**src/rtl/clock_mode_ctrl.sv**
```systemverilog
// ---------------------------------------------------------------------------
// clock_mode_ctrl
//
// Control block for the time-of-day counter datapath. It produces the 1 Hz
// seconds strobe, debounces the two front-panel buttons and runs the mode FSM
// (RUN / SET_HR / SET_MIN). The datapath registers clock on clk and use the
// single-cycle enables from this block. There are no derived clocks.
//
// Ports
//   clk      in   system clock, all logic on the rising edge
//   rst      in   synchronous, active-high reset
//   btn_mode in   raw asynchronous mode button, active-high
//   btn_inc  in   raw asynchronous increment button, active-high
//   inc_sec  out  one-cycle enable: advance seconds (carry handled in datapath)
//   inc_min  out  one-cycle enable: advance minutes, no carry into hours
//   inc_hr   out  one-cycle enable: advance hours
//   clr_sec  out  one-cycle enable: zero seconds
//   mode     out  current FSM state: 00=RUN, 01=SET_HR, 10=SET_MIN
//   blink    out  blank toggle for the field being set, 0 in RUN
//
// Handshake: there is none. Every enable is a registered single-cycle pulse,
// and at most one of inc_sec/inc_min/inc_hr/clr_sec is high in any cycle.
// ---------------------------------------------------------------------------
module clock_mode_ctrl #(
    parameter int CLK_HZ       = 50_000_000,
    parameter int DEBOUNCE_CYC = 1_000_000,
    parameter int BLINK_DIV    = 12_500_000,
    parameter int TIMEOUT_CYC  = 500_000_000
) (
    input  logic       clk,
    input  logic       rst,
    input  logic       btn_mode,
    input  logic       btn_inc,
    output logic       inc_sec,
    output logic       inc_min,
    output logic       inc_hr,
    output logic       clr_sec,
    output logic [1:0] mode,
    output logic       blink
);

    localparam int PRE_W = (CLK_HZ > 1)       ? $clog2(CLK_HZ)       : 1;
    localparam int DB_W  = (DEBOUNCE_CYC > 1) ? $clog2(DEBOUNCE_CYC) : 1;
    localparam int BLK_W = (BLINK_DIV > 1)    ? $clog2(BLINK_DIV)    : 1;
    localparam int TO_W  = (TIMEOUT_CYC > 1)  ? $clog2(TIMEOUT_CYC)  : 1;

    localparam logic [PRE_W-1:0] PRE_MAX = PRE_W'(CLK_HZ - 1);
    localparam logic [DB_W-1:0]  DB_MAX  = DB_W'(DEBOUNCE_CYC - 1);
    localparam logic [BLK_W-1:0] BLK_MAX = BLK_W'(BLINK_DIV - 1);
    localparam logic [TO_W-1:0]  TO_MAX  = TO_W'(TIMEOUT_CYC - 1);

    typedef enum logic [1:0] {
        ST_RUN     = 2'b00,
        ST_SET_HR  = 2'b01,
        ST_SET_MIN = 2'b10
    } state_t;

    // Button index 0 = mode, 1 = inc.
    logic [1:0] btn_raw;
    assign btn_raw = {btn_inc, btn_mode};

    logic [1:0]      sync1_q, sync1_d;
    logic [1:0]      sync2_q, sync2_d;
    logic [1:0]      db_lvl_q, db_lvl_d;
    logic [1:0]      db_prev_q, db_prev_d;
    logic [1:0]      press_q, press_d;
    logic [DB_W-1:0] db_cnt_q [2];
    logic [DB_W-1:0] db_cnt_d [2];

    state_t           state_q, state_d;
    logic [PRE_W-1:0] pre_q, pre_d;
    logic [TO_W-1:0]  to_q, to_d;
    logic [BLK_W-1:0] blk_div_q, blk_div_d;
    logic             blink_q, blink_d;
    logic             inc_sec_q, inc_sec_d;
    logic             inc_min_q, inc_min_d;
    logic             inc_hr_q, inc_hr_d;
    logic             clr_sec_q, clr_sec_d;

    logic mode_press;
    logic inc_press;
    logic timeout_hit;
    logic set_entry;

    // -----------------------------------------------------------------------
    // Synchronizers, debounce and press detection
    // -----------------------------------------------------------------------
    always_comb begin
        sync1_d   = btn_raw;
        sync2_d   = sync1_q;
        db_prev_d = db_lvl_q;
        // Press is one cycle behind the debounced rise so it comes from a flop.
        press_d   = db_lvl_q & ~db_prev_q;
        db_lvl_d  = db_lvl_q;
        for (int i = 0; i < 2; i++) begin
            db_cnt_d[i] = '0;
            if (sync2_q[i] != db_lvl_q[i]) begin
                // Accept the new level only after DEBOUNCE_CYC differing cycles.
                if (db_cnt_q[i] == DB_MAX) begin
                    db_lvl_d[i] = sync2_q[i];
                end else begin
                    db_cnt_d[i] = db_cnt_q[i] + DB_W'(1);
                end
            end
        end
    end

    assign mode_press  = press_q[0];
    assign inc_press   = press_q[1];
    assign timeout_hit = (to_q == TO_MAX);

    // -----------------------------------------------------------------------
    // Mode FSM: next state and strobes
    // -----------------------------------------------------------------------
    always_comb begin
        state_d   = state_q;
        inc_hr_d  = 1'b0;
        inc_min_d = 1'b0;
        clr_sec_d = 1'b0;
        unique case (state_q)
            ST_RUN: begin
                // inc presses are ignored while running.
                if (mode_press) state_d = ST_SET_HR;
            end
            ST_SET_HR: begin
                // Priority: mode press, then inc press, then timeout.
                if (mode_press)       state_d  = ST_SET_MIN;
                else if (inc_press)   inc_hr_d = 1'b1;
                else if (timeout_hit) state_d  = ST_RUN;
            end
            ST_SET_MIN: begin
                if (mode_press) begin
                    state_d   = ST_RUN;
                    clr_sec_d = 1'b1;
                end else if (inc_press) begin
                    inc_min_d = 1'b1;
                end else if (timeout_hit) begin
                    // Timeout return leaves seconds untouched.
                    state_d = ST_RUN;
                end
            end
            default: state_d = ST_RUN;
        endcase
    end

    assign set_entry = (state_d != ST_RUN) && (state_d != state_q);

    // -----------------------------------------------------------------------
    // Prescaler, timeout and blink divider
    // -----------------------------------------------------------------------
    always_comb begin
        pre_d     = '0;
        inc_sec_d = 1'b0;
        // Counting only while staying in RUN makes the first second after a
        // set mode a full CLK_HZ cycles.
        if (state_q == ST_RUN && state_d == ST_RUN) begin
            if (pre_q == PRE_MAX) begin
                inc_sec_d = 1'b1;
            end else begin
                pre_d = pre_q + PRE_W'(1);
            end
        end

        to_d = '0;
        if (state_d != ST_RUN && !set_entry && !mode_press && !inc_press) begin
            to_d = to_q + TO_W'(1);
        end

        blk_div_d = '0;
        blink_d   = 1'b0;
        if (state_d != ST_RUN && !set_entry) begin
            if (blk_div_q == BLK_MAX) begin
                blink_d = ~blink_q;
            end else begin
                blk_div_d = blk_div_q + BLK_W'(1);
                blink_d   = blink_q;
            end
        end
    end

    // -----------------------------------------------------------------------
    // Registers
    // -----------------------------------------------------------------------
    always_ff @(posedge clk) begin
        if (rst) begin
            sync1_q     <= '0;
            sync2_q     <= '0;
            db_lvl_q    <= '0;
            db_prev_q   <= '0;
            press_q     <= '0;
            db_cnt_q[0] <= '0;
            db_cnt_q[1] <= '0;
            state_q     <= ST_RUN;
            pre_q       <= '0;
            to_q        <= '0;
            blk_div_q   <= '0;
            blink_q     <= 1'b0;
            inc_sec_q   <= 1'b0;
            inc_min_q   <= 1'b0;
            inc_hr_q    <= 1'b0;
            clr_sec_q   <= 1'b0;
        end else begin
            sync1_q     <= sync1_d;
            sync2_q     <= sync2_d;
            db_lvl_q    <= db_lvl_d;
            db_prev_q   <= db_prev_d;
            press_q     <= press_d;
            db_cnt_q[0] <= db_cnt_d[0];
            db_cnt_q[1] <= db_cnt_d[1];
            state_q     <= state_d;
            pre_q       <= pre_d;
            to_q        <= to_d;
            blk_div_q   <= blk_div_d;
            blink_q     <= blink_d;
            inc_sec_q   <= inc_sec_d;
            inc_min_q   <= inc_min_d;
            inc_hr_q    <= inc_hr_d;
            clr_sec_q   <= clr_sec_d;
        end
    end

    assign inc_sec = inc_sec_q;
    assign inc_min = inc_min_q;
    assign inc_hr  = inc_hr_q;
    assign clr_sec = clr_sec_q;
    assign mode    = state_q;
    assign blink   = blink_q;

endmodule

```
**config.mk**
```make
export PLATFORM = ihp-sg13g2
export DESIGN_NAME = clock_mode_ctrl
export DESIGN_NICKNAME = d
export VERILOG_FILES = /design/src/rtl/clock_mode_ctrl.sv
export SDC_FILE = /design/constraint.sdc
export NUM_CORES = 1
export LEC_CHECK = 0
export BUFFER_PORTS_ARGS = -buffer_cell sg13g2_buf_4
export CAP_MARGIN = 5
export CORE_UTILIZATION = 55
export CTS_BUF_LIST = sg13g2_buf_2
export CTS_CLUSTER_DIAMETER = 200
export DETAILED_ROUTE_END_ITERATION = 6
export PLACE_DENSITY = 0.82
export SETUP_SLACK_MARGIN = 0.15
export SLEW_MARGIN = 30
export SYNTH_ARGS = -nofsm -noshare
export SYNTH_HDL_FRONTEND = slang
export SYNTH_SLANG_ARGS = --single-unit
```
**constraint.sdc**
```tcl
create_clock -name clk -period 1.41 [get_ports clk]
set_input_delay 0.282 -clock clk [delete_from_list [all_inputs] [get_ports clk]]
set_output_delay 0.282 -clock clk [all_outputs]
set_load 0.02 [all_outputs]
```
**Yosys cells after proc, flatten, opt, wreduce, memory -nomap -nowiden**

Memory sizes are Yosys's and may differ from the RTL's.
Index checks and enable logic that the tools add are counted.

- Register bits: 96
- RAM bits: 40
- Input port bits: 4
- Output and inout port bits: 7
- Logic and storage cells: 80
- Memories: 1

- $add $sub $neg: 5
- Eq/ne operators: 10
- Muxes and demuxes: 19
- Bitwise operators: 10
- Reductions and logical operators: 20

Memory list:

| memory | depth | bits a word | read ports | clocked after Yosys merged registers in | write ports | line | source |
|---|---|---|---|---|---|---|---|
| db_cnt_q | 2 | 20 | 2 | 0 | 2 | 67 | `logic [DB_W-1:0] db_cnt_q [2];` |

Operators by type and width:

| kind | count |
|---|---|
| 20-bit 2-to-1 mux | 6 |
| 20-bit by 1-bit adder with 20-bit output (second input constant) | 2 |
| 20-bit equality test (second input constant) | 2 |
| 29-bit by 1-bit adder with 29-bit output (second input constant) | 1 |
| 29-bit equality test (second input constant) | 1 |
| 26-bit by 1-bit adder with 26-bit output (second input constant) | 1 |
| 26-bit equality test (second input constant) | 1 |
| 24-bit by 1-bit adder with 24-bit output (second input constant) | 1 |
| 24-bit equality test (second input constant) | 1 |
| 2-bit 2-to-1 mux | 5 |
| 2-bit OR reduction | 5 |
| 1-bit 2-to-1 mux | 7 |
| 1-bit inverter | 6 |
| 2-bit one-hot mux with 3 select lines | 1 |
| 3-bit OR reduction | 2 |
| 1-bit logical AND | 5 |
| 2-bit logical NOT | 2 |
| 2-bit AND reduction | 2 |
| 1-bit logical NOT | 3 |
| 2-bit AND | 1 |
| 2-bit by 1-bit equality test with 1-bit output (second input constant) | 1 |
| 2-bit equality test (second input constant) | 1 |
| 1-bit inequality test | 2 |
| 2-bit inequality test | 1 |
| other kinds (3) | 4 |

**Depth between registers and ports, before layout**

Gate-level depths: netlist of the first run.

- Word-level depth: 13
- Depth in mapped cells: 10
- Depth with buffers taken out: 5

**Worst setup path before layout of the first run**

Ideal clock, no wire load.

- Kind: register -> register
- Start point: register pre_q[0]
- End point: register pre_q[8]
- Arrival time: 1.121 ns
- Setup slack: 0.170 ns
- Cell stages (with the launch flop): 10
- Path buffers: 4
- Cell sequence: dfrbpq_1 > buf_8 > and4_1 > buf_8 > nand4_1 > nor4_2 > nand2b_1 > buf_8 > buf_16 > nor2_2

- Cells in the longest elaborated chain, start to end: 2
- Elaborated cells on any way between the ends: 3
- Those cells by class: add/sub (1); eq/ne (1); reduce/logical (1)

RTL lines:

| item | line | source |
|---|---|---|
| from (decl) | 71 | `logic [PRE_W-1:0] pre_q, pre_d;` |
| from (signal assigned) | 211 | `pre_q <= pre_d;` |
| parallel branches: the longest is 2 deep, another holds 26-bit by 1-bit adder with 26-bit output | n/a |  |

Parallel ways; which one is timed is not known.
A chain may end at the register's enable or synchronous reset.

**Final worst setup path of the first run**

- Start point: register blk_div_q[11]
- End point: register blk_div_q[23]

- Cells in the longest elaborated chain, start to end: 2
- Elaborated cells on any way between the ends: 3
- Those cells by class: add/sub (1); eq/ne (1); reduce/logical (1)

RTL lines:

| item | line | source |
|---|---|---|
| from (decl) | 73 | `logic [BLK_W-1:0] blk_div_q, blk_div_d;` |
| from (signal assigned) | 213 | `blk_div_q <= blk_div_d;` |
| parallel branches: the longest is 2 deep, another holds 24-bit by 1-bit adder with 24-bit output | n/a |  |

Parallel ways; which one is timed is not known.

==> results of run 1 <==
[metal layers]
layer	track usage, %	up-vias	share of wire [%]
Metal5	0	-	0.047
Metal4	0.1687	2	3.9
Metal3	9.928	167	38
Metal2	18.55	2344	58
Metal1	-	2759	-
[cell families after synthesis]
family / after synthesis / synth area share, %
AOI/OAI and AO/OA: 4 / 0.3040
buffers and inverters: 54 / 6.027
and+or+nand+nor: 361 / 26.85
DFF: 136 / 53.20
other: 1 / 0.05795
xor gates and xnor gates: 117 / 13.56
[stage by stage]
stage	util (%)	setup TNS, ns	hold WS (ns)	worst slack [ns]	instance area [sq um]
6_report	68.08	0	0.1286	0.1343	15080
5_1_grt	68.08	-0.3446	0.09053	-0.03108	15080
4_1_cts	63.54	0	0.1014	0.1509	14070
3_5_place_dp	60.15	-1.139	0.2204	-0.06119	13320
3_3_place_gp	60.15	-0.3205	0.2193	-0.02317	13320
2_1_floorplan	-	0	0.2144	0.1703	13500
[synthesized netlist by cell type, drive strengths merged]
cell    number  area share (%)
a22oi        1           0.087
or4          4            0.46
and4        12             1.4
nor4        20             2.4
buf         40             5.4
or2          2            0.14
nor2       141             8.8
and3         6            0.61
a21oi        3            0.22
nor3        12            0.99
or3          1            0.10
nand3       41             3.0
inv         14            0.61
nand4       47             4.1
xor2        76             8.8
nand3b       1            0.10
nor2b       12            0.87
and2        15             1.1
tiehi        1           0.058
dfrbpq     136              53
nand2       38             2.2
nand2b       9            0.65
xnor2       41             4.8
[sequential cells by signal (all words and copies together), names as in the netlist]
register   flops
db_lvl_q       2
to_q          29
clr_sec        1
blk_div_q     24
sync1_q        2
sync2_q        2
pre_q         26
inc_min        1
db_prev_q      2
inc_sec        1
press_q        2
blink          1
inc_hr         1
db_cnt_q      40
mode           2
[how the worst max path moves through the flow]
stage                         end  slack [ns]  cells after the start
floorplan                pre_q[8]        0.17                      9
global placement     blk_div_q[5]       -0.02                      6
detailed placement  blk_div_q[12]       -0.06                      6
CTS                       to_q[2]        0.15                      8
global route        blk_div_q[15]       -0.03                      8
finish              blk_div_q[23]        0.13                      8
[layout make-up]
| class | count | area (sq um) |
|---|---|---|
| clock buffer | 49 | 444.5 |
| inverter | 14 | 76.20 |
| fill | 955 | 7071 |
| sequential | 136 | 6711 |
| clock inverter | 8 | 43.55 |
| tie | 136 | 987.0 |
| multi-input combinational | 482 | 5333 |
| timing repair buffer | 129 | 1482 |
[worst min-delay path: stages]
cell and delay [ns]:
buf_4 0.09, nor2_1 0.06, nand2_1 0.04, nor2_1 0.03
[power groups by stage]
stage          Sequential, W  Combinational, W  Clock (W)
2_1_floorplan        0.00529         0.0000951          0
3_3_place_gp         0.00529         0.0000782          0
3_5_place_dp         0.00529         0.0000808          0
4_1_cts              0.00521         0.0000879    0.00167
5_1_grt              0.00521          0.000115    0.00186
6_report             0.00522          0.000100    0.00165
[repair_timing]
action | 4_1_cts | 5_1_grt
hold endpoints to repair | 2 | 0
hold buffers | 2 | 0
gates resized for setup | 11 | 120
setup buffers | 21 | 51
pin swaps | 16 | 67
endpoints found under the setup margin | 106 | 111
==> impl_results.md, run 1 <==
* Status: complete, but fails checks
* Failing checks: max-fanout violations
* Min Clock Period, post-route at 1.276 ns
* CP max FO at 7
* Metal3 Routed Length at between 7000 and 8000 microns
* Max stage delay on crit path at 0.21 ns
* Area growth, synth to finish at 20.40%
* Worst reg2reg setup slack at between 0.1 and 0.15 ns
* CTS tree: built
* Row count at 39
* RSZ-0062 raised after global routing: yes
* Share of layout cells above drive strength 1 at 22.12%
* Crit path arrival time at 1.57 ns
* Synth Register Bits at between 100 and 150
* Worst Setup Start Kind: register
* Setup violators final at 0
* Routed wire length per instance at approximately 20 microns
* Drc violations at 0
* Origin of the critical flop-to-flop path: blk_div_q[11]
* Maxcap violations at 0
* Ant. Diodes at 0
* Max-fanout violation count at 1
* RR Endpoint: blk_div_q[23]
* Worst hold-check path type: primary input to register
* Clock share of power at between 20% and 30%
* Worst-Margin Slew at roughly 0.25 ns
* Mean area per synthesized cell at between 15 and 20 sq um
* Register area share after synthesis at 53.20%
* Most used cell, CP: nand4_1
* Port buffer count at 10
* Worst setup EP type: register
* Worst-case hold path end point: inc_min
* Antenna violations before repair at 0
* Total core area at between 20000 and 25000 sq um
* Worst IR drop on VDD at between 6000 and 7000 uV
* Grt total ovfl at 0
* Die area at approximately 35000 sq um
* Slowest cell on the critical path: dfrbpq_2
* Synthesis warning total at 1
* Clock latency on the worst-skew pair at 0.43 ns
* PD cells at roughly 460 nW/um^2
* CP top delay family: simple AND/OR/NAND/NOR gates
* WS Path Type: register to register
* Fin nets at around 950
* Max Clock Freq at approximately 780 MHz
* Die Y at 185.9 microns
* Initial Util at 56.54%
* Combinational share of power at under 10%
* Slew headroom at 90.01%
* Commonest non-fill, non-tap cell in the layout: tiehi
* Final HPWL DP at roughly 12000 microns
* First-pass GRT wire length at between 20000 and 30000 microns
* Gpl congestion at around 0.45
* P_sw at 0.001038 W
* Clock Skew at around 0.034 ns
* Die width at between 150 and 200 microns
* Yosys cell types at 30
* Leakage power at between 500 and 600 nW
* TAP cells at 0
* Reg power frac at ~75%
* Io pins at 11
* CTS Buf Count at 49
* Sink Count at 136
* Fin crit share at between 90% and 100%
* Post-synth design cell area at between 10000 and 15000 sq um
* Drt first-iter violations at around 400
* Hold Vio Cnt, Final at 0
* Finished Layout Cells at approximately 950
* Sw frac at 14.89%
* Cell Chain, Critical Path: nand4_1 -> nor4_1 -> nand4_1 -> buf_4 -> nand3_1 -> buf_8 -> buf_16 -> nor2_1
* H-tree levels at 5
* DR WL Metal4 at 734 microns
* Int Power at approximately 0.0059 W
* Worst EP required at roughly 1.7 ns
* Worst Path Buf+Inv at 3
* Most frequent cells in the layout: tiehi, dfrbpq_1, buf_1
* Clk root buf: buf_2
* Clock slew at reported path FFs at around 0.05 ns
* Wire length on Metal2 at between 10000 and 15000 microns
* Final slew viol count at 0
* Cell count after synthesis at approximately 670
* Initial DRT Pass Iterations at 5
* Pwr Total at 0.006972 W
* Number of global-route vias before repair at a little over 5000
* Crit path launch: blk_div_q[11]
* Drt via density at ~5.5
* Largest net degree at the start of global routing at 17
* Clk buf depth at 3
* Hold Path Stages at 4
* Gr usage total at 6.929%
* Reg2Reg Depth at 8
* Placed insts at 823
* Hold_sp: rst
* Vias after detailed routing at around 5300
* Final ANT Viol Nets at 0
* DRT Wirelength at about 19000 microns
Power figures use the tool's default switching activity.
==> inputs of run 2 (changes only) <==
Settings changed: BUFFER_PORTS_ARGS -buffer_cell sg13g2_buf_4 to -buffer_cell sg13g2_buf_1.
==> run 2 against run 1 <==
  * The run still ends with max-fanout violations unresolved
  * Clock power hardly changed
  * Non-clock buffer count stayed put
  * Utilization is 1.0 points lower
  * Wire length is 2.7% lower
  * First-iteration DRC count is 33% lower
  * Hold slack worse by 0.026 ns
  * Global-route usage is 0.19 points higher
  * Count of clock-buffer cells in the layout stayed put
  * Critical path type unchanged
==> impl_results.md, run 2 (same netlist as run 1, synthesis figures left out) <==
* Status: complete, but fails checks
* Failing checks: max-fanout violations
* Die area at 34560 sq um
* Worst EP required at between 1.5 and 2 ns
* CTS tree: built
* Final instance area at approximately 15000 sq um
* Worst Setup Start Kind: register
* Largest net degree at the start of global routing at 17
* Drt via density at between 5 and 6
* Most flops, register: db_cnt_q
* Worst setup EP type: register
* Max stage delay on crit path at roughly 0.21 ns
* Max-fanout violation count at 1
* WS Path Type: register to register
* Slowest cell on the critical path: dfrbpq_2
* Hold Vio Cnt, Final at 0
* Clock slew at reported path FFs at approximately 0.05 ns
* Maxcap violations at 0
* Clock latency on the worst-skew pair at 0.42 ns
* Final HPWL DP at approximately 13000 microns
* Initial Util at 56.54%
* Total core area at roughly 22000 sq um
* Ant. Diodes at 0
* Drc violations at 0
* Min Clock Period, post-route at 1.341 ns
* Drt first-iter violations at roughly 260
* Hold WS at about 0.1 ns
* Area post-placement at between 10000 and 15000 sq um
* Port buffer count at 10
* Fin crit share at 95.10%
* Fin nets at ~950
* Setup violators final at 0
* Initial DRT Pass Iterations at 5
* Gpl congestion at around 0.45
* Gr usage total at around 7.1%
* Antenna violations before repair at 0
* Most frequent cells in the layout: tiehi, dfrbpq_1, nor2_1
* Die Y at 185.9 microns
* Final slew viol count at 0
* TAP cells at 0
* DRT Wirelength at between 15000 and 20000 microns
* RSZ-0062 raised after global routing: yes
* Clk root buf: buf_2
* CTS Buf Count at between 40 and 50
* Clock Skew at around 0.022 ns
* Number of global-route vias before repair at 5116
* CP max FO at 5
* Sink Count at around 140
* Max Clock Freq at about 750 MHz
* Die width at about 190 microns
* Worst IR drop on VDD at around 10000 uV
* First-pass GRT wire length at 29280 microns
* H-tree levels at 5
* Max FFs per register at 40
* Vias after detailed routing at 5162
* Commonest non-fill, non-tap cell in the layout: tiehi
* Top Registers: db_cnt_q (40), to_q (29), pre_q (26)
* Filler Cell Count at roughly 1000
* Cell Chain, Critical Path: buf_8 -> nand4_1 -> buf_1 -> nor3_2 -> buf_2 -> buf_1 -> nand4_1 -> xor2_1 -> nor2_2
* Placed insts at around 830
* Worst reg2reg setup slack at around 0.069 ns
* Finished Layout Cells at roughly 950
* Clk buf depth at 3
* Worst-Margin Slew at 0.2407 ns
* Worst hold-check path type: primary input to register
* Grt total ovfl at 0
* Final ANT Viol Nets at 0
* PD cells at around 470 nW/um^2
* Slew headroom at 90.40%
* Routed wire length per instance at just under 20 microns
* Crit path arrival time at between 1.5 and 2 ns
* Io pins at 11
* Leakage power at 534.8 nW
* Area growth, synth to finish at 18.55%
* Row count at 39
* Share of layout cells above drive strength 1 at between 20% and 30%
run 2: cell types whose count changed in the layout (fill, tap and decap cells not counted), moves of 2 or more:
cell / before / now
nor2_1: 76 / 95
nor2_2: 65 / 46
buf_2: 66 / 76
buf_4: 16 / 8
buf_16: 7 / 3
buf_8: 7 / 9
run 2: routing by layer:
layer | vias up | track usage [%] | wire, microns
Metal5 | - | 0 | 4
Metal4 | 2 | 0.06490 | 616
Metal3 | 121 | 9.979 | 6872
Metal2 | 2278 | 19.44 | 11000
Metal1 | 2761 | - | -
run 2: timing repair:
item,in CTS,in global routing
cloned,0,0
hold buffers,2,0
setup buffers,22,47
hold endpoints to repair,2,0
endpoints found under the setup margin,105,115
gates resized for setup,28,97
pin swaps,14,66
run 2: worst paths after layout:
| check | start | end | depth (start not counted) |
|---|---|---|---|
| hold reg to reg | db_prev_q[1] | press_q[1] | 1 |
| hold / removal | rst | clr_sec | 2 |
| setup / recovery | pre_q[0] | pre_q[21] | 9 |
| setup reg to reg | pre_q[0] | pre_q[21] | 9 |
run 2: through the flow:
stage / setup TNS, ns / worst slack [ns] / util [%] / total power, W
6_report: 0 / 0.06905 / 67.03 / 0.006951
5_1_grt: 0 / 0.002274 / 67.03 / 0.007169
4_1_cts: 0 / 0.1324 / 63.35 / 0.006956
3_5_place_dp: -0.4305 / -0.03532 / 59.88 / 0.005373
3_3_place_gp: -0.7998 / -0.05408 / 59.88 / 0.005371
2_1_floorplan: 0 / 0.1703 / - / 0.005386
run 2: area by class of cell:
cell class / instances / area [sq um] / share of cell area [%]
Tie cell: 136 / 987.0 / 6.649
Timing Repair Buffer: 129 / 1323 / 8.910
Multi-Input combinational cell: 482 / 5260 / 35.43
Clock inverter: 8 / 43.55 / 0.2933
Sequential cell: 136 / 6711 / 45.21
Clock buffer: 49 / 444.5 / 2.994
Inverter: 14 / 76.20 / 0.5133
run 2: power by group:
group	switching (W)	total (W)	internal [W]
clock	0.000931	0.00163	0.000698
sequential	0.00000788	0.00522	0.00521
combinational	0.0000745	0.000104	0.0000291
run 2: worst max-delay path: cells and delay by family, from the launching register on:
kind	cells	cell delay, ns
xor gates and xnor gates	1	0.13
and+or+nand+nor	4	0.45
buffers and inverters	4	0.42
DFF	1	0.21
==> inputs of run 3 (changes only) <==
Settings changed: CORE_UTILIZATION 55 to 63, PLACE_DENSITY 0.82 to 0.91.
==> run 3 against run 2 <==
  * The flow still finishes with violations (max-fanout violations)
  * First-iteration DRC count increased by 77%
  * Critical path depth unchanged
  * Cell area increased by 0.71%
  * Wire length increased by 27%
  * Critical path type unchanged
  * Critical endpoint is now blk_div_q[11]
==> impl_results.md, run 3 (same netlist as run 1, synthesis figures left out) <==
* Commonest non-fill, non-tap cell in the layout: tiehi
* Total core area at roughly 19000 sq um
* Worst hold-check path type: register to register
* CTS tree: built
* Initial Util at 65.43%
* First-pass GRT wire length at approximately 32000 microns
* Antenna violations before repair at 0
* Hold Vio Cnt, Final at 0
* Gpl congestion at around 0.45
* Vias after detailed routing at 5796
* Most frequent cells in the layout: tiehi, dfrbpq_1, nor2_1
* Int Power at about 0.006 W
* Ant. Diodes at 0
* Setup violators final at 0
* Routed wire length per instance at 24.52 microns
* Most flops, register: db_cnt_q
* Drc violations at 0
* CP endpoint: blk_div_q[11]
* Max FFs per register at 40
* Final ANT Viol Nets at 0
* Fin nets at ~950
* Fin crit share at 95.39%
* Origin of the critical flop-to-flop path: mode[0]
* Clock Skew at between 0.03 and 0.04 ns
* Row count at 36
* Largest net degree at the start of global routing at 17
* H-tree levels at 5
* Status: complete, but fails checks
* Clock share of power at around a quarter
* Failing checks: max-fanout violations
* Io pins at 11
* Clk root buf: buf_2
* Worst Setup Start Kind: register
* Maxcap violations at 0
* Worst EP required at roughly 1.7 ns
* Finished Layout Cells at between 900 and 1000
* Drt via density at approximately 6.1
* RR Endpoint: blk_div_q[11]
* Reg power frac at 74.0%
* Hold_sp: db_prev_q[1]
* Final slew viol count at 0
* RSZ-0062 raised after global routing: yes
* Crit path arrival time at 1.66 ns
* Sw frac at around 16%
* Die width at approximately 180 microns
* Clock latency on the worst-skew pair at around 0.44 ns
* Share of layout cells above drive strength 1 at 21.23%
* P_sw at 0.001101 W
* CTS Buf Count at 49
* DRT Wirelength at ~23000 microns
* Top Registers: db_cnt_q (40), to_q (29), pre_q (26)
* Grt total ovfl at 0
* Leakage power at around 360 nW
* PD cells at 471.1 nW/um^2
* Port buffer count at 10
* Sink Count at approximately 140
* Reg2Reg Depth at 9
* Area growth, synth to finish at 19.39%
* Metal3 Routed Length at 8219 microns
* Initial DRT Pass Iterations at 7
* CP max FO at 7
* Clock slew at reported path FFs at ~0.070 ns
* WS Path Type: register to register
* Max-fanout violation count at 1
* Max Clock Freq at 743.5 MHz
* Worst IR drop on VDD at a little over 7000 uV
* Final HPWL DP at roughly 13000 microns
* Placed insts at slightly above 800
* Worst setup EP type: register
* Worst reg2reg setup slack at approximately 0.065 ns
* Die Y at ~180 microns
* Number of global-route vias before repair at ~5200
* Crit path launch: mode[0]
* Wire length on Metal2 at between 10000 and 15000 microns
* TAP cells at 0
* Die area at ~31000 sq um
* Clk buf depth at 3
* DR WL Metal4 at 2040 microns
* Worst-Margin Slew at about 0.26 ns
* Min Clock Period, post-route at around 1.3 ns
* Gr usage total at 8.582%
* Slew headroom at 89.52%
* Sum Neg Setup Slack at 0 ns
* Drt first-iter violations at ~470
* Combinational share of power at ~1.8%
==> run 3: through the flow <==
step	hold WS, ns	setup slack [ns]	cell area, sq um	power (W)	util, %
floorplan	0.2144	0.1703	13500	0.005386	-
global placement	0.2193	0.01125	13290	0.005372	69.44
detailed placement	0.2309	-0.08282	13290	0.005376	69.44
CTS	0.1824	0.1415	14190	0.006979	74.17
global route	0.1916	-0.01337	14950	0.007228	78.12
finish	0.2503	0.06496	14950	0.007043	78.12
==> run 3: area by class of cell <==
class | instances | area, sq um
Fill cell | 649 | 4188
Inverter | 14 | 76.20
Multi-Input combinational cell | 482 | 5271
Clock buffer | 49 | 444.5
Timing Repair Buffer | 131 | 1404
Clock inverter | 8 | 43.55
Sequential cell | 136 | 6724
Tie cell | 136 | 987.0
==> run 3: power by group through the flow <==
stage | sequential [W] | clock [W] | combinational [W]
6_report | 0.00521 | 0.00171 | 0.000124
2_1_floorplan | 0.00529 | 0 | 0.0000951
3_5_place_dp | 0.00529 | 0 | 0.0000827
3_3_place_gp | 0.00529 | 0 | 0.0000801
5_1_grt | 0.00520 | 0.00189 | 0.000139
4_1_cts | 0.00521 | 0.00167 | 0.0000990
==> run 3: timing repair <==
action | 4_1_cts | 5_1_grt
setup buffers | 27 | 44
endpoints found under the setup margin | 103 | 114
resized for setup | 38 | 84
endpoints found under the hold margin | 2 | 0
gates cloned | 0 | 0
hold buffers | 2 | 0
pin swaps | 19 | 59
==> run 3: layer usage <==
| metal | track usage (%) | part of all wire [%] | up-vias |
|---|---|---|---|
| Metal3 | 11.09 | 35 | 323 |
| Metal1 | - | - | 2774 |
| Metal2 | 24.83 | 56 | 2697 |
| Metal5 | 0 | 0.0085 | - |
| Metal4 | 0 | 8.7 | 2 |
==> run 3: worst max-delay path, stage by stage (launching register included) <==
cell and delay [ns]:
dfrbpq_1 0.26, nor2b_2 0.17, nand2b_1 0.10, and2_1 0.12, buf_1 0.10, nand3_1 0.12, buf_4 0.12, buf_2 0.08
buf_8 0.07, nor2_1 0.06
==> run 3: how the worst min path moves through the flow <==
stage / endpoint / cells after the start
6_report: press_q[1] / 1
5_1_grt: inc_hr / 4
4_1_cts: inc_min / 5
3_5_place_dp: press_q[0] / 1
3_3_place_gp: press_q[0] / 1
2_1_floorplan: press_q[0] / 1
